## src/rtl/lsu_amo.sv

```systemverilog
// Load/store/atomic sequencer between the memory-stage request and the RAM data port.
// Handles byte extraction and extension, AMO read-modify-write and the LR/SC reservation.
module lsu_amo (
    input  logic        clk,
    input  logic        reset,
    input  logic        req_valid,
    output logic        req_ready,
    input  logic [3:0]  req_op,
    input  logic [1:0]  req_size,
    input  logic        req_unsigned,
    input  logic [63:0] req_addr,
    input  logic [63:0] req_wdata,
    output logic        rsp_valid,
    input  logic        rsp_ready,
    output logic [63:0] rsp_data,
    output logic [1:0]  rsp_exc,
    output logic [63:0] mem_addr,
    output logic [63:0] mem_data,
    output logic [1:0]  mem_memo,
    output logic [7:0]  mem_mask,
    input  logic [63:0] mem_resp,
    input  logic        mem_exc,
    output logic [1:0]  dbg_state
);

    localparam logic [3:0] OP_LOAD  = 4'd0;
    localparam logic [3:0] OP_STORE = 4'd1;
    localparam logic [3:0] OP_LR    = 4'd2;
    localparam logic [3:0] OP_SC    = 4'd3;
    localparam logic [3:0] OP_SWAP  = 4'd4;
    localparam logic [3:0] OP_ADD   = 4'd5;
    localparam logic [3:0] OP_XOR   = 4'd6;
    localparam logic [3:0] OP_AND   = 4'd7;
    localparam logic [3:0] OP_OR    = 4'd8;
    localparam logic [3:0] OP_MIN   = 4'd9;
    localparam logic [3:0] OP_MAX   = 4'd10;
    localparam logic [3:0] OP_MINU  = 4'd11;
    localparam logic [3:0] OP_MAXU  = 4'd12;

    localparam logic [1:0] EXC_NONE  = 2'd0;
    localparam logic [1:0] EXC_ALIGN = 2'd1;
    localparam logic [1:0] EXC_FAULT = 2'd2;
    localparam logic [1:0] EXC_ILL   = 2'd3;

    typedef enum logic [1:0] {S_IDLE, S_ACC, S_WR, S_RESP} state_t;

    state_t      state_q;
    logic [3:0]  op_q;
    logic [1:0]  size_q;
    logic        uns_q;
    logic [63:0] addr_q;
    logic [63:0] wdata_q;
    logic [63:0] old_q;
    logic [63:0] rsp_data_q;
    logic [1:0]  rsp_exc_q;
    logic        resv_valid_q;
    logic [63:0] resv_addr_q;
    logic [1:0]  resv_size_q;

    function automatic logic [63:0] extend(input logic [63:0] d, input logic [1:0] size,
                                           input logic sgn);
        case (size)
            2'd0:    extend = {{56{sgn & d[7]}}, d[7:0]};
            2'd1:    extend = {{48{sgn & d[15]}}, d[15:0]};
            2'd2:    extend = {{32{sgn & d[31]}}, d[31:0]};
            default: extend = d;
        endcase
    endfunction

    // Word operands are widened first so a single 64-bit compare serves both widths.
    function automatic logic [63:0] amo_calc(input logic [3:0] op, input logic is_w,
                                             input logic [63:0] a, input logic [63:0] b);
        logic [63:0] sa, sb, za, zb, r;
        sa = is_w ? {{32{a[31]}}, a[31:0]} : a;
        sb = is_w ? {{32{b[31]}}, b[31:0]} : b;
        za = is_w ? {32'd0, a[31:0]} : a;
        zb = is_w ? {32'd0, b[31:0]} : b;
        case (op)
            OP_ADD:  r = a + b;
            OP_XOR:  r = a ^ b;
            OP_AND:  r = a & b;
            OP_OR:   r = a | b;
            OP_MIN:  r = ($signed(sa) < $signed(sb)) ? a : b;
            OP_MAX:  r = ($signed(sa) > $signed(sb)) ? a : b;
            OP_MINU: r = (za < zb) ? a : b;
            OP_MAXU: r = (za > zb) ? a : b;
            default: r = b;
        endcase
        amo_calc = r;
    endfunction

    logic [7:0]  size_mask;
    logic [63:0] load_val;
    logic [63:0] amo_val;
    logic        sc_hit;
    logic        resv_clash;
    logic        req_amo_like;
    logic        req_misaligned;

    always_comb begin
        case (size_q)
            2'd0:    size_mask = 8'h01;
            2'd1:    size_mask = 8'h03;
            2'd2:    size_mask = 8'h0F;
            default: size_mask = 8'hFF;
        endcase
    end

    assign load_val       = extend(mem_resp, size_q, !(op_q == OP_LOAD && uns_q));
    assign amo_val        = amo_calc(op_q, (size_q == 2'd2), old_q, wdata_q);
    assign sc_hit         = resv_valid_q && (addr_q == resv_addr_q) && (size_q == resv_size_q);
    assign resv_clash     = resv_valid_q && (addr_q[63:3] == resv_addr_q[63:3]);
    assign req_amo_like   = (req_op >= OP_LR);
    assign req_misaligned = req_size[0] ? (req_addr[2:0] != 3'd0) : (req_addr[1:0] != 2'd0);

    always_comb begin
        mem_addr = 64'd0;
        mem_data = 64'd0;
        mem_memo = 2'b00;
        mem_mask = 8'h00;
        case (state_q)
            S_ACC: begin
                mem_addr = addr_q;
                if (!mem_exc && (op_q == OP_STORE || (op_q == OP_SC && sc_hit))) begin
                    mem_memo = 2'b01;
                    mem_mask = size_mask;
                    mem_data = wdata_q;
                end
            end
            S_WR: begin
                mem_addr = addr_q;
                mem_memo = 2'b01;
                mem_mask = size_mask;
                mem_data = amo_val;
            end
            default: ;
        endcase
        // No write may reach the RAM while reset is held, even mid-sequence.
        if (!reset) mem_memo = 2'b00;
    end

    always_ff @(posedge clk or negedge reset) begin
        if (!reset) begin
            state_q      <= S_IDLE;
            op_q         <= 4'd0;
            size_q       <= 2'd0;
            uns_q        <= 1'b0;
            addr_q       <= 64'd0;
            wdata_q      <= 64'd0;
            old_q        <= 64'd0;
            rsp_data_q   <= 64'd0;
            rsp_exc_q    <= EXC_NONE;
            resv_valid_q <= 1'b0;
            resv_addr_q  <= 64'd0;
            resv_size_q  <= 2'd0;
        end else begin
            case (state_q)
                S_IDLE: begin
                    if (req_valid) begin
                        op_q       <= req_op;
                        size_q     <= req_size;
                        uns_q      <= req_unsigned;
                        addr_q     <= req_addr;
                        wdata_q    <= req_wdata;
                        rsp_data_q <= 64'd0;
                        rsp_exc_q  <= EXC_NONE;
                        if (req_op > OP_MAXU) begin
                            rsp_exc_q <= EXC_ILL;
                            state_q   <= S_RESP;
                        end else if (req_amo_like && !req_size[1]) begin
                            rsp_exc_q <= EXC_ILL;
                            state_q   <= S_RESP;
                            if (req_op == OP_SC) resv_valid_q <= 1'b0;
                        end else if (req_amo_like && req_misaligned) begin
                            rsp_exc_q <= EXC_ALIGN;
                            state_q   <= S_RESP;
                            if (req_op == OP_SC) resv_valid_q <= 1'b0;
                        end else begin
                            state_q <= S_ACC;
                        end
                    end
                end
                S_ACC: begin
                    if (mem_exc) begin
                        rsp_exc_q  <= EXC_FAULT;
                        rsp_data_q <= 64'd0;
                        state_q    <= S_RESP;
                    end else begin
                        case (op_q)
                            OP_LOAD: begin
                                rsp_data_q <= load_val;
                                state_q    <= S_RESP;
                            end
                            OP_LR: begin
                                rsp_data_q   <= load_val;
                                resv_valid_q <= 1'b1;
                                resv_addr_q  <= addr_q;
                                resv_size_q  <= size_q;
                                state_q      <= S_RESP;
                            end
                            OP_STORE: begin
                                if (resv_clash) resv_valid_q <= 1'b0;
                                state_q <= S_RESP;
                            end
                            OP_SC: begin
                                rsp_data_q   <= {63'd0, !sc_hit};
                                resv_valid_q <= 1'b0;
                                state_q      <= S_RESP;
                            end
                            default: begin
                                old_q      <= load_val;
                                rsp_data_q <= load_val;
                                state_q    <= S_WR;
                            end
                        endcase
                    end
                end
                S_WR: begin
                    if (resv_clash) resv_valid_q <= 1'b0;
                    state_q <= S_RESP;
                end
                S_RESP: begin
                    if (rsp_ready) state_q <= S_IDLE;
                end
                default: state_q <= S_IDLE;
            endcase
        end
    end

    assign req_ready = (state_q == S_IDLE);
    assign rsp_valid = (state_q == S_RESP);
    assign rsp_data  = rsp_data_q;
    assign rsp_exc   = rsp_exc_q;
    assign dbg_state = state_q;

endmodule
```

## config.mk

```make
export PLATFORM = ihp-sg13g2
export DESIGN_NAME = lsu_amo
export DESIGN_NICKNAME = d
export VERILOG_FILES = /design/src/rtl/lsu_amo.sv
export SDC_FILE = /design/constraint.sdc
export NUM_CORES = 1
export LEC_CHECK = 0
export ABC_CLOCK_PERIOD_IN_PS = 3300
export BUFFER_PORTS_ARGS = -buffer_cell sg13g2_buf_1
export CAP_MARGIN = 20
export CORE_UTILIZATION = 59
export DETAILED_ROUTE_END_ITERATION = 10
export GPL_ROUTABILITY_DRIVEN = 0
export PLACE_DENSITY_LB_ADDON = 0.08
export SETUP_SLACK_MARGIN = 0.05
export SYNTH_ARGS = -nofsm -noshare
export SYNTH_HDL_FRONTEND = slang
export SYNTH_SLANG_ARGS = --single-unit
export TNS_END_PERCENT = 20
```

## constraint.sdc

```tcl
create_clock -name clk -period 3.3 [get_ports clk]
set_input_delay 0.66 -clock clk [delete_from_list [all_inputs] [get_ports clk]]
set_output_delay 0.66 -clock clk [all_outputs]
set_load 0.03 [all_outputs]
```

==> results.md, run 1 <==
- Share of total power in sequential cells: around a third
- Prevailing post-synth register cell: dfrbpq_1
- Pin count of the biggest net entering global routing: 9
- Number of library cell types mapped by synthesis: 36
- Overflow after GRT: 0
- Register cell area after layout: ~16000 µm²
- Number of nets with antenna violations after detailed routing: 0
- Pwr Total: 29200 µW
- Reported net switching power: 12200 µW
- HPWL Detailed: around 100000 µm
- Filler Cells Inserted: about 3.6k
- Number of placed cells counting well taps: 3853
- DR top layer: Metal5
- Clock slew seen by the registers of the worst setup and hold paths: 30 ps
- Internal power contribution: roughly 17000 µW
- Mean area per synthesized cell: 14.2 µm²
- Leakage Power: approximately 1.6 µW
- Total Die Area: 95400 µm²
- Maximum fanout along the worst path: 8
- Clk network pwr share: 12.1%
- Cell count after synthesis: 3116
- Number of global-route vias before repair: about 26k
- Final-report hold violation count: 0
- Library cell occupying the most area in the post-synthesis netlist: dfrbpq_1
- Metal4 wire length: between 10000 and 15000 µm
- Die extent in y: about 300 µm
- Instance area at placement: approximately 50000 µm²
- Buffers added on ports: 410
- Count of warnings emitted by yosys: 1
- Post-route design area: 53500 µm²
- Number of cells in the finished layout apart from fillers: 3954
- Ratio of total power to cell area: 546 nW/µm²
- Nature of the critical path startpoint: flop
- Number of buffers on the longest clock path: 3
- Highest ir drop seen on vdd: between 15000 and 20000 µV
- Area of the mapped netlist: approximately 44000 µm²
- Average detailed-routed wire length per instance: 31.0 µm
- Worst Skew: 18.8 ps
- Sequential cell area fraction in the yosys report: 37.0%
- Data required, critical path: 2640 ps
- Area share of the largest cell type after synthesis: a little under two fifths
- Detailed Route WL: between 100000 and 150000 µm
- Hold buffer count at CTS: 0
- Synth top area cells: dfrbpq_1 (37%), mux2_1 (8.6%), o21ai_1 (7.0%)
- Outcome: finished, violations left
- Initial Utilization: 59.5%
- Post-route fraction of the period consumed by the critical path: 114%
- Initial antenna violation count: 0
- Root buffer cell: buf_8
- Tap Count: 0
- Final core area utilization: 71.9%
- Data arrival time of the critical path: a little over 3000 ps
- Overall global routing resource usage: roughly 16%
- Area used by multi-input combinational logic: 24600 µm²
- Die boundary width: 309 µm
- Measured slew at the worst slew-check pin: around 570 ps
- Most frequent cell after synthesis: o21ai_1
- H-tree levels: 3
- Pins over their fanout limit: 0
- Shortest clock period the worst path allows after layout: 3750 ps
- Number of nets in the synthesized netlist: 3320
- Remaining max-slew budget at the tightest pin: 77.3%
- Final setup margin: -452 ps
- Metal3 Routed Length: 52600 µm
- Cell types with the highest counts after synthesis: o21ai_1 (341), dfrbpq_1 (334), a21oi_1 (287), buf_1 (271), nand2_1 (257)
- Unrepaired setup endpoints after global routing: true
- CP endpoint kind: output port
- Logic pwr share: 56.2%
- Clock latency at the later pin of the worst-skew pair: between 300 and 400 ps
- Violations in the final reports: setup timing
- Cts bufs inserted: 51
- Io pins: 412
- Fraction of power spent switching nets: between 40% and 50%
- Total number of vias: 26.5k
- Row cnt: 72
- Initial drt markers: roughly 2.1k
- Register bit total from synthesis: 334
- Max-Cap Viols: 0
- Proportion of layout cells with a drive suffix above 1: 9.00%
- Worst min path class: flop to flop
- Core footprint: roughly 74000 µm²
- Area growth from synthesis to final layout: 20.9%
- First-pass GRT wire length: 182000 µm
- Crit path kind: flop to output port
- Highest attainable clock frequency: 267 MHz
- First-pass detailed-route iteration total: 5
- Number of inserted diodes: 0
- Average vias per placed instance: 6.69
- Max Transition Viols Final: 0
- Setup violations, final: 64
- Drc violations: 0
- Clock tree from TritonCTS: built
- Sink count of the clock tree: 334
- Detailed-routing wirelength on Metal2: 58900 µm
- Net count of the finished layout: 4153
==> routing by layer <==
metal	vias up	GRT usage, %
Metal2	12300	39.5
Metal3	1472	25.1
Metal1	12700	-
Metal4	34	1.56
Metal5	-	0.0615
==> power by group through the flow <==
stage / Sequential, µW / Combinational (µW) / Clock [µW]
5_1_grt: 9430 / 17700 / 3690
3_5_place_dp: 9230 / 15100 / 0
2_1_floorplan: 8780 / 10600 / 0
4_1_cts: 9220 / 15800 / 3540
3_3_place_gp: 9170 / 14800 / 0
6_report: 9250 / 16400 / 3540
==> timing repair <==
action                     CTS  global route
resized for setup          150            89
pin swaps                   64            70
setup endpoints to repair   73            73
setup buffers               23            22
==> state kept, by name (all words and copies together), names as in the netlist <==
register / flops
old_q: 64
rsp_exc: 2
resv_valid_q: 1
rsp_data: 64
resv_addr_q: 64
addr_q: 64
dbg_state: 2
uns_q: 1
op_q: 4
resv_size_q: 2
size_q: 2
wdata_q: 64
==> path summary, 6_finish.rpt <==
check	depth (start not counted)	slack, ps	start	endpoint
worst max-delay path	19	-450	wdata_q[0]$_DFFE_PN0P_	mem_data[58]
worst min-delay path	2	280	rsp_data[34]$_DFFE_PN0P_	rsp_data[34]$_DFFE_PN0P_
worst max register to register	10	940	dbg_state[0]$_DFFE_PN0P_	old_q[31]$_DFFE_PN0P_
worst min register to register	2	280	rsp_data[34]$_DFFE_PN0P_	rsp_data[34]$_DFFE_PN0P_
max in group asynchronous	6	1350	reset	resv_addr_q[35]$_DFFE_PN0P_
min in group asynchronous	2	1040	reset	rsp_data[62]$_DFFE_PN0P_
==> stage by stage <==
stage	setup WS [ps]	hold WS, ps	setup TNS (ps)
after CTS	-417	282	-22260
after global routing	-630	295	-35410
after floorplan	179	298	0
after global placement	-165	270	-5940
after detailed placement	-239	275	-11290
final	-452	279	-21960
==> critical path, cell delays in order (launching register included) <==
cell,delay (ps)
dfrbpq_2,220
nor2b_2,130
o21ai_1,70
a22oi_1,110
o21ai_1,140
a221oi_1,200
buf_4,150
nand2b_1,80
a221oi_1,100
buf_1,100
or4_1,170
a221oi_1,200
nand4_1,210
a21o_2,240
buf_8,120
buf_2,80
o21ai_1,100
nand3_1,130
buf_4,120
buf_8,80
==> layout by cell type (no fill, tap or decap), types with 2 or more instances in the layout <==
cell type | Yosys | layout
buf_1 | 271 | 954
o21ai_1 | 341 | 341
dfrbpq_1 | 334 | 315
a21oi_1 | 287 | 268
nand2_1 | 257 | 248
nor2_1 | 225 | 220
mux2_1 | 211 | 211
buf_2 | 72 | 125
xnor2_1 | 120 | 120
and2_1 | 116 | 115
inv_1 | 108 | 107
nand3_1 | 89 | 89
a22oi_1 | 74 | 74
nand2b_1 | 75 | 72
a21o_1 | 75 | 72
a221oi_1 | 67 | 67
xor2_1 | 61 | 61
nor3_1 | 68 | 57
buf_16 | 2 | 52
nand4_1 | 46 | 46
buf_8 | 9 | 46
nor2b_1 | 42 | 38
or2_1 | 38 | 38
nor4_1 | 45 | 31
buf_4 | 16 | 30
a21oi_2 | 2 | 21
dfrbpq_2 | 0 | 19
nor4_2 | 4 | 18
and3_1 | 19 | 17
nor3_2 | 1 | 12
or3_1 | 11 | 11
nand3b_1 | 11 | 11
nand2_2 | 1 | 10
or4_1 | 8 | 8
nor2_2 | 2 | 7
and4_1 | 7 | 6
nor2b_2 | 0 | 4
nand2b_2 | 0 | 3
a21o_2 | 0 | 3
and3_2 | 0 | 2
==> kinds of logic after synthesis <==
| logic type | synth area share [%] |
|---|---|
| buffers and inverters | 8.46 |
| AND/OR/NAND/NOR | 20.9 |
| flip-flops | 37.0 |
| multiplexers | 8.65 |
| other | 0.0164 |
| XOR/XNOR | 5.93 |
| AO/OA/AOI/OAI | 19.1 |
==> cell type report <==
class	count	share of cell area, %
inverter	108	1.11
clock buffer	57	4.46
sequential	334	30.6
clock inverter	1	0.0136
tie	1	0.0136
multi-input combinational	2303	45.9
timing repair buffer	1150	17.8
No activity file was read; power rests on OpenSTA's default activity.
==> inputs of run 2 (changes only) <==
--- a/config.mk
+++ b/config.mk
@@ -8,7 +8,7 @@
 export ABC_CLOCK_PERIOD_IN_PS = 3300
 export BUFFER_PORTS_ARGS = -buffer_cell sg13g2_buf_1
 export CAP_MARGIN = 20
-export CORE_UTILIZATION = 59
+export CORE_UTILIZATION = 35
 export DETAILED_ROUTE_END_ITERATION = 10
 export GPL_ROUTABILITY_DRIVEN = 0
 export PLACE_DENSITY_LB_ADDON = 0.08
==> results.md, run 2 (synthesis results as in run 1) <==
- Worst hold slack: 280 ps (was 279 ps)
- Reported net switching power: 12500 µW (was 12200 µW)
- Internal power contribution: 17700 µW (was 17100 µW)
- Average detailed-routed wire length per instance: 33.2 µm (was 31.0 µm)
- Number of global-route vias before repair: 26.5k (was 25.5k)
- Measured slew at the worst slew-check pin: 594 ps (was 568 ps)
- Buffers added on ports: 410 (unchanged)
- Pin count of the biggest net entering global routing: 9 (unchanged)
- Final core area utilization: 44.2% (was 71.9%)
- Number of inserted diodes: 0 (unchanged)
- Die boundary width: 391 µm (was 309 µm)
- Core footprint: 125000 µm² (was 74500 µm²)
- Data arrival time of the critical path: 3190 ps (was 3090 ps)
- Fraction of power spent switching nets: 41.3% (was 41.6%)
- Sink count of the clock tree: 334 (unchanged)
- Crit path kind: flop to output port (unchanged)
- Largest incremental delay on the critical path: 250 ps (was 240 ps)
- Critical-path cell with the highest stage delay: or4_1 (was a21o_2)
- Clock tree from TritonCTS: built (unchanged)
- Net count of the finished layout: 4328 (was 4153)
- Initial antenna violation count: 0 (unchanged)
- CP endpoint kind: output port (unchanged)
- First-pass GRT wire length: 200000 µm (was 182000 µm)
- H-tree levels: 3 (unchanged)
- Overall global routing resource usage: 11.3% (was 16.2%)
- Critical path buffer and inverter count: 6 (unchanged)
- Area growth from synthesis to final layout: 24.7% (was 20.9%)
- Nature of the critical path startpoint: flop (unchanged)
- Row cnt: 93 (was 72)
- Logic pwr share: 56.9% (was 56.2%)
- Tap Count: 0 (unchanged)
- Worst Skew: 12.5 ps (was 18.8 ps)
- Initial drt markers: 1552 (was 2134)
- Detailed Route WL: 137000 µm (was 123000 µm)
- Share of total power in sequential cells: 30.4% (was 31.6%)
- Maximum fanout along the worst path: 5 (was 8)
- Shortest clock period the worst path allows after layout: 3850 ps (was 3750 ps)
- Clk network pwr share: 12.7% (was 12.1%)
- Max-Cap Viols: 0 (unchanged)
- Post-route setup TNS: -26110 ps (was -21960 ps)
- Total number of vias: 25.9k (was 26.5k)
- Proportion of layout cells with a drive suffix above 1: 9.45% (was 9.00%)
- Number of nets with antenna violations after detailed routing: 0 (unchanged)
- Data required, critical path: 2640 ps (about the same)
- Initial Utilization: 35.5% (was 59.5%)
- Overflow after GRT: 0 (unchanged)
- Final-report hold violation count: 0 (unchanged)
- First-pass detailed-route iteration total: 4 (was 5)
- Max Transition Viols Final: 0 (unchanged)
- Clock slew seen by the registers of the worst setup and hold paths: 20 ps (was 30 ps)
- Final setup margin: -547 ps (was -452 ps)
- Setup violations, final: 64 (unchanged)
- Cell-by-cell trace of the critical path: buf_2 -> nor2b_2 -> nor3_2 -> or3_1 -> nor4_2 -> nor4_2 -> buf_2 -> buf_1 -> nor4_2 -> nor3_2 -> or4_1 -> a221oi_1 -> nand4_1 -> buf_2 -> or3_1 -> a21oi_1 -> a22oi_1 -> nand3b_1 -> buf_4 -> buf_8 (was nor2b_2 -> o21ai_1 -> a22oi_1 -> o21ai_1 -> a221oi_1 -> buf_4 -> nand2b_1 -> a221oi_1 -> buf_1 -> or4_1 -> a221oi_1 -> nand4_1 -> a21o_2 -> buf_8 -> buf_2 -> o21ai_1 -> nand3_1 -> buf_4 -> buf_8)
- Number of buffers on the longest clock path: 3 (unchanged)
- Ratio of total power to cell area: 547 nW/µm² (was 546 nW/µm²)
- Hold Crit Start: rsp_data[23]$_DFFE_PN0P_ (was rsp_data[34]$_DFFE_PN0P_)
- Worst Setup SP: wdata_q[38]$_DFFE_PN0P_ (was wdata_q[0]$_DFFE_PN0P_)
- Most frequent standard cell in the layout excluding fill and tap cells: buf_1 (unchanged)
- Remaining max-slew budget at the tightest pin: 76.3% (was 77.3%)
- Leakage Power: 4.63 µW (was 1.65 µW)
- Io pins: 412 (unchanged)
- Highest attainable clock frequency: 260 MHz (was 267 MHz)
- Pwr Total: 30200 µW (was 29200 µW)
- Post-route fraction of the period consumed by the critical path: 117% (was 114%)
- Violations in the final reports: setup timing (unchanged)
- Die extent in y: 391 µm (was 309 µm)
- Average vias per placed instance: 6.27 (was 6.69)
- Root buffer cell: buf_16 (was buf_8)
- Hold buffer count at CTS: 0 (unchanged)
- Outcome: finished, violations left (unchanged)
- Cts bufs inserted: 51 (unchanged)
- Drc violations: 0 (unchanged)
- Pins over their fanout limit: 0 (unchanged)
- Commonest non-fill, non-tap cells in the layout: buf_1 (1083), o21ai_1 (341), dfrbpq_1 (318) (was buf_1 (954), o21ai_1 (341), dfrbpq_1 (315))
- Crit-path leading delay family: simple AND/OR/NAND/NOR gates (was compound AO/OA/AOI/OAI gates)
- Worst min path class: flop to flop (unchanged)
- Worst flop-to-flop path startpoint: op_q[0]$_DFFE_PN0P_ (was dbg_state[0]$_DFFE_PN0P_)
- Clock latency at the later pin of the worst-skew pair: 290 ps (was 350 ps)
- Unrepaired setup endpoints after global routing: true (unchanged)
- Total Die Area: 153000 µm² (was 95400 µm²)
- Highest ir drop seen on vdd: 11300 µV (was 18500 µV)
- HPWL Detailed: 113000 µm (was 99600 µm)
==> run 2: worst paths after layout <==
path,to,slack [ps],depth (start not counted)
setup / recovery,mem_data[62],-550,20
hold / removal,rsp_data[23]$_DFFE_PN0P_,280,2
min in group asynchronous,rsp_data[2]$_DFFE_PN0P_,840,1
setup reg to reg,rsp_data[36]$_DFFE_PN0P_,1230,9
hold reg to reg,rsp_data[23]$_DFFE_PN0P_,280,2
max in group asynchronous,wdata_q[17]$_DFFE_PN0P_,1430,5
==> run 2: layout make-up <==
| class | instances | area [µm²] |
|---|---|---|
| fill | 7917 | 69700 |
| multi-input combinational | 2303 | 24500 |
| sequential | 334 | 16400 |
| timing repair buffer | 1325 | 11100 |
| clock buffer | 57 | 2590 |
| inverter | 108 | 590 |
| clock inverter | 1 | 7.26 |
| tie | 1 | 7.26 |
==> run 2: metal layers <==
metal,wire length [µm],up-vias,GRT usage [%]
Metal5,4,-,0
Metal4,4480,2,0.190
Metal3,63000,653,18.9
Metal2,69600,12200,26.9
Metal1,-,13000,-
==> run 2: power groups by stage <==
stage,clock (µW),sequential [µW],combinational (µW)
global placement,0,9170,16100
floorplan,0,8780,10600
finish,3840,9180,17200
detailed placement,0,9210,16200
CTS,3870,9190,16800
global route,4040,9380,18700
==> run 2: through the flow <==
step	instances	worst slack [ps]	instance area, µm²
5_1_grt	4129	-715	55200
4_1_cts	4119	-486	54700
3_5_place_dp	4039	-457	51200
3_3_place_gp	4039	-369	51200
6_report	4129	-547	55200
2_1_floorplan	3116	179	44300
==> run 2: worst register-to-register path, stage delays in order, from the launching register on <==
cell and delay [ps]:
dfrbpq_1 260, inv_1 160, nor2_1 310, nand2_1 210, o21ai_1 180, buf_4 210, buf_1 240, buf_1 230
nand2_1 110, o21ai_1 50
==> run 2: repair_timing <==
| action | 4_1_cts | 5_1_grt |
|---|---|---|
| cloned | 0 | 0 |
| gates resized for setup | 170 | 56 |
| setup buffers | 22 | 12 |
| endpoints found under the setup margin | 73 | 72 |
| pin swaps | 60 | 53 |
==> inputs of run 3 (changes only) <==
--- a/config.mk
+++ b/config.mk
@@ -5,7 +5,7 @@
 export SDC_FILE = /design/constraint.sdc
 export NUM_CORES = 1
 export LEC_CHECK = 0
-export ABC_CLOCK_PERIOD_IN_PS = 3300
+export ABC_CLOCK_PERIOD_IN_PS = 4000
 export BUFFER_PORTS_ARGS = -buffer_cell sg13g2_buf_1
 export CAP_MARGIN = 20
 export CORE_UTILIZATION = 35
@@ -13,6 +13,7 @@
 export GPL_ROUTABILITY_DRIVEN = 0
 export PLACE_DENSITY_LB_ADDON = 0.08
 export SETUP_SLACK_MARGIN = 0.05
+export SLEW_MARGIN = 25
 export SYNTH_ARGS = -nofsm -noshare
 export SYNTH_HDL_FRONTEND = slang
 export SYNTH_SLANG_ARGS = --single-unit
==> constraint.sdc (replaced) <==
create_clock -name clk -period 4 [get_ports clk]
set_input_delay 0.8 -clock clk [delete_from_list [all_inputs] [get_ports clk]]
set_output_delay 0.8 -clock clk [all_outputs]
set_load 0.03 [all_outputs]
==> results.md, run 3 (synthesis results as in run 1) <==
- Hold Crit Start: rsp_data[44]$_DFFE_PN0P_ (was rsp_data[23]$_DFFE_PN0P_)
- Number of placed cells counting well taps: 3614 (was 4039)
- HPWL Detailed: 111000 µm (was 113000 µm)
- Die extent in y: 391 µm (unchanged)
- Max-Cap Viols: 0 (unchanged)
- Highest attainable clock frequency: around 250 MHz
- Crit path kind: flop to output port (unchanged)
- Critical-path cell with the highest stage delay: nor4_2 (was or4_1)
- Number of cells in the finished layout apart from fillers: 3730 (was 4129)
- Cell-by-cell trace of the critical path: xnor2_1 -> nand4_1 -> buf_2 -> nor4_2 -> nor4_2 -> nor4_2 -> buf_2 -> o21ai_1 -> a221oi_1 -> buf_1 -> nor3_2 -> mux2_2 -> nand4_1 -> buf_4 -> buf_4 -> or3_1 -> a21oi_1 -> a22oi_1 -> nand3b_1 -> buf_4 -> buf_4 (was buf_2 -> nor2b_2 -> nor3_2 -> or3_1 -> nor4_2 -> nor4_2 -> buf_2 -> buf_1 -> nor4_2 -> nor3_2 -> or4_1 -> a221oi_1 -> nand4_1 -> buf_2 -> or3_1 -> a21oi_1 -> a22oi_1 -> nand3b_1 -> buf_4 -> buf_8)
- Setup violations, final: 0 (was 64)
- First-pass GRT wire length: 195000 µm (was 200000 µm)
- Shortest clock period the worst path allows after layout: 3980 ps
- Worst min path class: flop to flop (unchanged)
- Number of inserted diodes: 0 (unchanged)
- Detailed Route WL: 135000 µm (was 137000 µm)
- Average detailed-routed wire length per instance: 36.1 µm (was 33.2 µm)
- CP endpoint kind: output port (unchanged)
- Die boundary width: 391 µm (unchanged)
- Buffers added on ports: 410 (unchanged)
- Initial Utilization: 35.5% (unchanged)
- Worst Skew: 13.8 ps (was 12.5 ps)
- Outcome: complete, no violations (was finished, violations left)
- Pwr Total: 23700 µW (was 30200 µW)
- Clock latency at the later pin of the worst-skew pair: 290 ps (about the same)
- Row cnt: 93 (unchanged)
- Number of nets with antenna violations after detailed routing: 0 (unchanged)
- Sink count of the clock tree: 334 (unchanged)
- Root buffer cell: buf_16 (unchanged)
- Maximum fanout along the worst path: 5 (unchanged)
- Ratio of total power to cell area: 459 nW/µm² (was 547 nW/µm²)
- Most frequent standard cell in the layout excluding fill and tap cells: buf_1 (unchanged)
- Data required, critical path: 3200 ps (was 2640 ps)
- Io pins: 412 (unchanged)
- Worst Setup SP: wdata_q[38]$_DFFE_PN0P_ (unchanged)
- Max Transition Viols Final: 0 (unchanged)
- Data arrival time of the critical path: 3180 ps (was 3190 ps)
- Core footprint: 125000 µm² (unchanged)
- First-pass detailed-route iteration total: 5 (was 4)
- Register cell area after layout: 16400 µm² (about the same)
- Number of global-route vias before repair: 25.1k (was 26.5k)
- Drc violations: 0 (unchanged)
- Tap Count: 0 (unchanged)
- Measured slew at the worst slew-check pin: 680 ps (was 594 ps)
- Pins over their fanout limit: 0 (unchanged)
- Total Die Area: 153000 µm² (unchanged)
- Leakage Power: 4.81 µW (was 4.63 µW)
- Pin count of the biggest net entering global routing: 9 (unchanged)
- Clock tree from TritonCTS: built (unchanged)
- Filler Cells Inserted: 8002 (was 7917)
- Area used by multi-input combinational logic: 24500 µm² (about the same)
- Average vias per placed instance: 6.62 (was 6.27)
- Nature of the critical path startpoint: flop (unchanged)
- Area growth from synthesis to final layout: 16.8% (was 24.7%)
- Unrepaired setup endpoints after global routing: true (unchanged)
- Remaining max-slew budget at the tightest pin: 72.9% (was 76.3%)
- Total number of vias: 24.7k (was 25.9k)
- Highest ir drop seen on vdd: 8100 µV (was 11300 µV)
- Most Frequent Cell on Critical Path: buf_4
- Initial antenna violation count: 0 (unchanged)
- Clock slew seen by the registers of the worst setup and hold paths: 30 ps (was 20 ps)
- Post-route setup TNS: 0 ps (was -26110 ps)
- Worst flop-to-flop path startpoint: size_q[1]$_DFFE_PN0P_ (was op_q[0]$_DFFE_PN0P_)
- Cts bufs inserted: 51 (unchanged)
- Proportion of layout cells with a drive suffix above 1: 7.67% (was 9.45%)
- Overflow after GRT: 0 (unchanged)
- Largest incremental delay on the critical path: 230 ps (was 250 ps)
- Worst hold slack: 278 ps (was 280 ps)
- Commonest non-fill, non-tap cells in the layout: buf_1 (780), o21ai_1 (341), dfrbpq_1 (316) (was buf_1 (1083), o21ai_1 (341), dfrbpq_1 (318))
- Final-report hold violation count: 0 (unchanged)
- Final core area utilization: 41.4% (was 44.2%)
- Number of buffers on the longest clock path: 3 (unchanged)
- Post-route fraction of the period consumed by the critical path: between 90 and 100%
- Initial drt markers: 1477 (was 1552)
- Overall global routing resource usage: 11.1% (was 11.3%)
- H-tree levels: 3 (unchanged)
- Hold buffer count at CTS: 0 (unchanged)
- Net count of the finished layout: 3929 (was 4328)
[run 3: what timing repair did]
item | 4_1_cts | 5_1_grt
setup buffers | 30 | 30
setup endpoints to repair | 63 | 71
hold endpoints to repair | 0 | 0
resized for setup | 54 | 164
pin swaps | 28 | 72
gates cloned | 0 | 0
[run 3: power breakdown]
| part | total, µW | internal, µW | switching [µW] |
|---|---|---|---|
| clock | 3160 | 2070 | 1090 |
| sequential | 7760 | 6630 | 1120 |
| combinational | 12800 | 5010 | 7780 |
[run 3: critical path: cells and delay by family, from the launching register on]
family / cells / cell delay (ps)
XOR/XNOR: 1 / 150
buffers and inverters: 7 / 810
multiplexers: 1 / 190
AO/OA/AOI/OAI: 4 / 460
flip-flops: 1 / 220
AND/OR/NAND/NOR: 8 / 1050
[run 3: per-stage QoR]
stage / area (µm²) / setup WS [ps]
final: 51700 / 16.7
after global routing: 51700 / -203
after CTS: 50800 / 32.8
after detailed placement: 47700 / -125
after global placement: 47700 / -43.1
after floorplan: 44300 / 739
[run 3: final cells by class]
type                       count  share of cell area [%]
clock buffer                  57                    5.00
clock inverter                 1                  0.0140
inverter                     108                    1.14
multi-input combinational   2303                    47.3
sequential                   334                    31.7
tie                            1                  0.0140
timing repair buffer         926                    14.8
[run 3: layer usage]
layer / track usage [%] / routed length, µm
Metal2: 26.0 / 66800
Metal3: 18.7 / 62800
Metal4: 0.297 / 4970
Metal5: 0 / 69
[run 3: path summary, 6_finish.rpt]
kind | end | slack, ps | cells after the start
worst min register to register | rsp_data[44]$_DFFE_PN0P_ | 280 | 2
max in group asynchronous | resv_addr_q[15]$_DFFE_PN0P_ | 1710 | 6
worst max register to register | rsp_data[57]$_DFFE_PN0P_ | 1460 | 11
min in group asynchronous | wdata_q[7]$_DFFE_PN0P_ | 1140 | 2
worst max-delay path | mem_data[62] | 20 | 21
worst min-delay path | rsp_data[44]$_DFFE_PN0P_ | 280 | 2
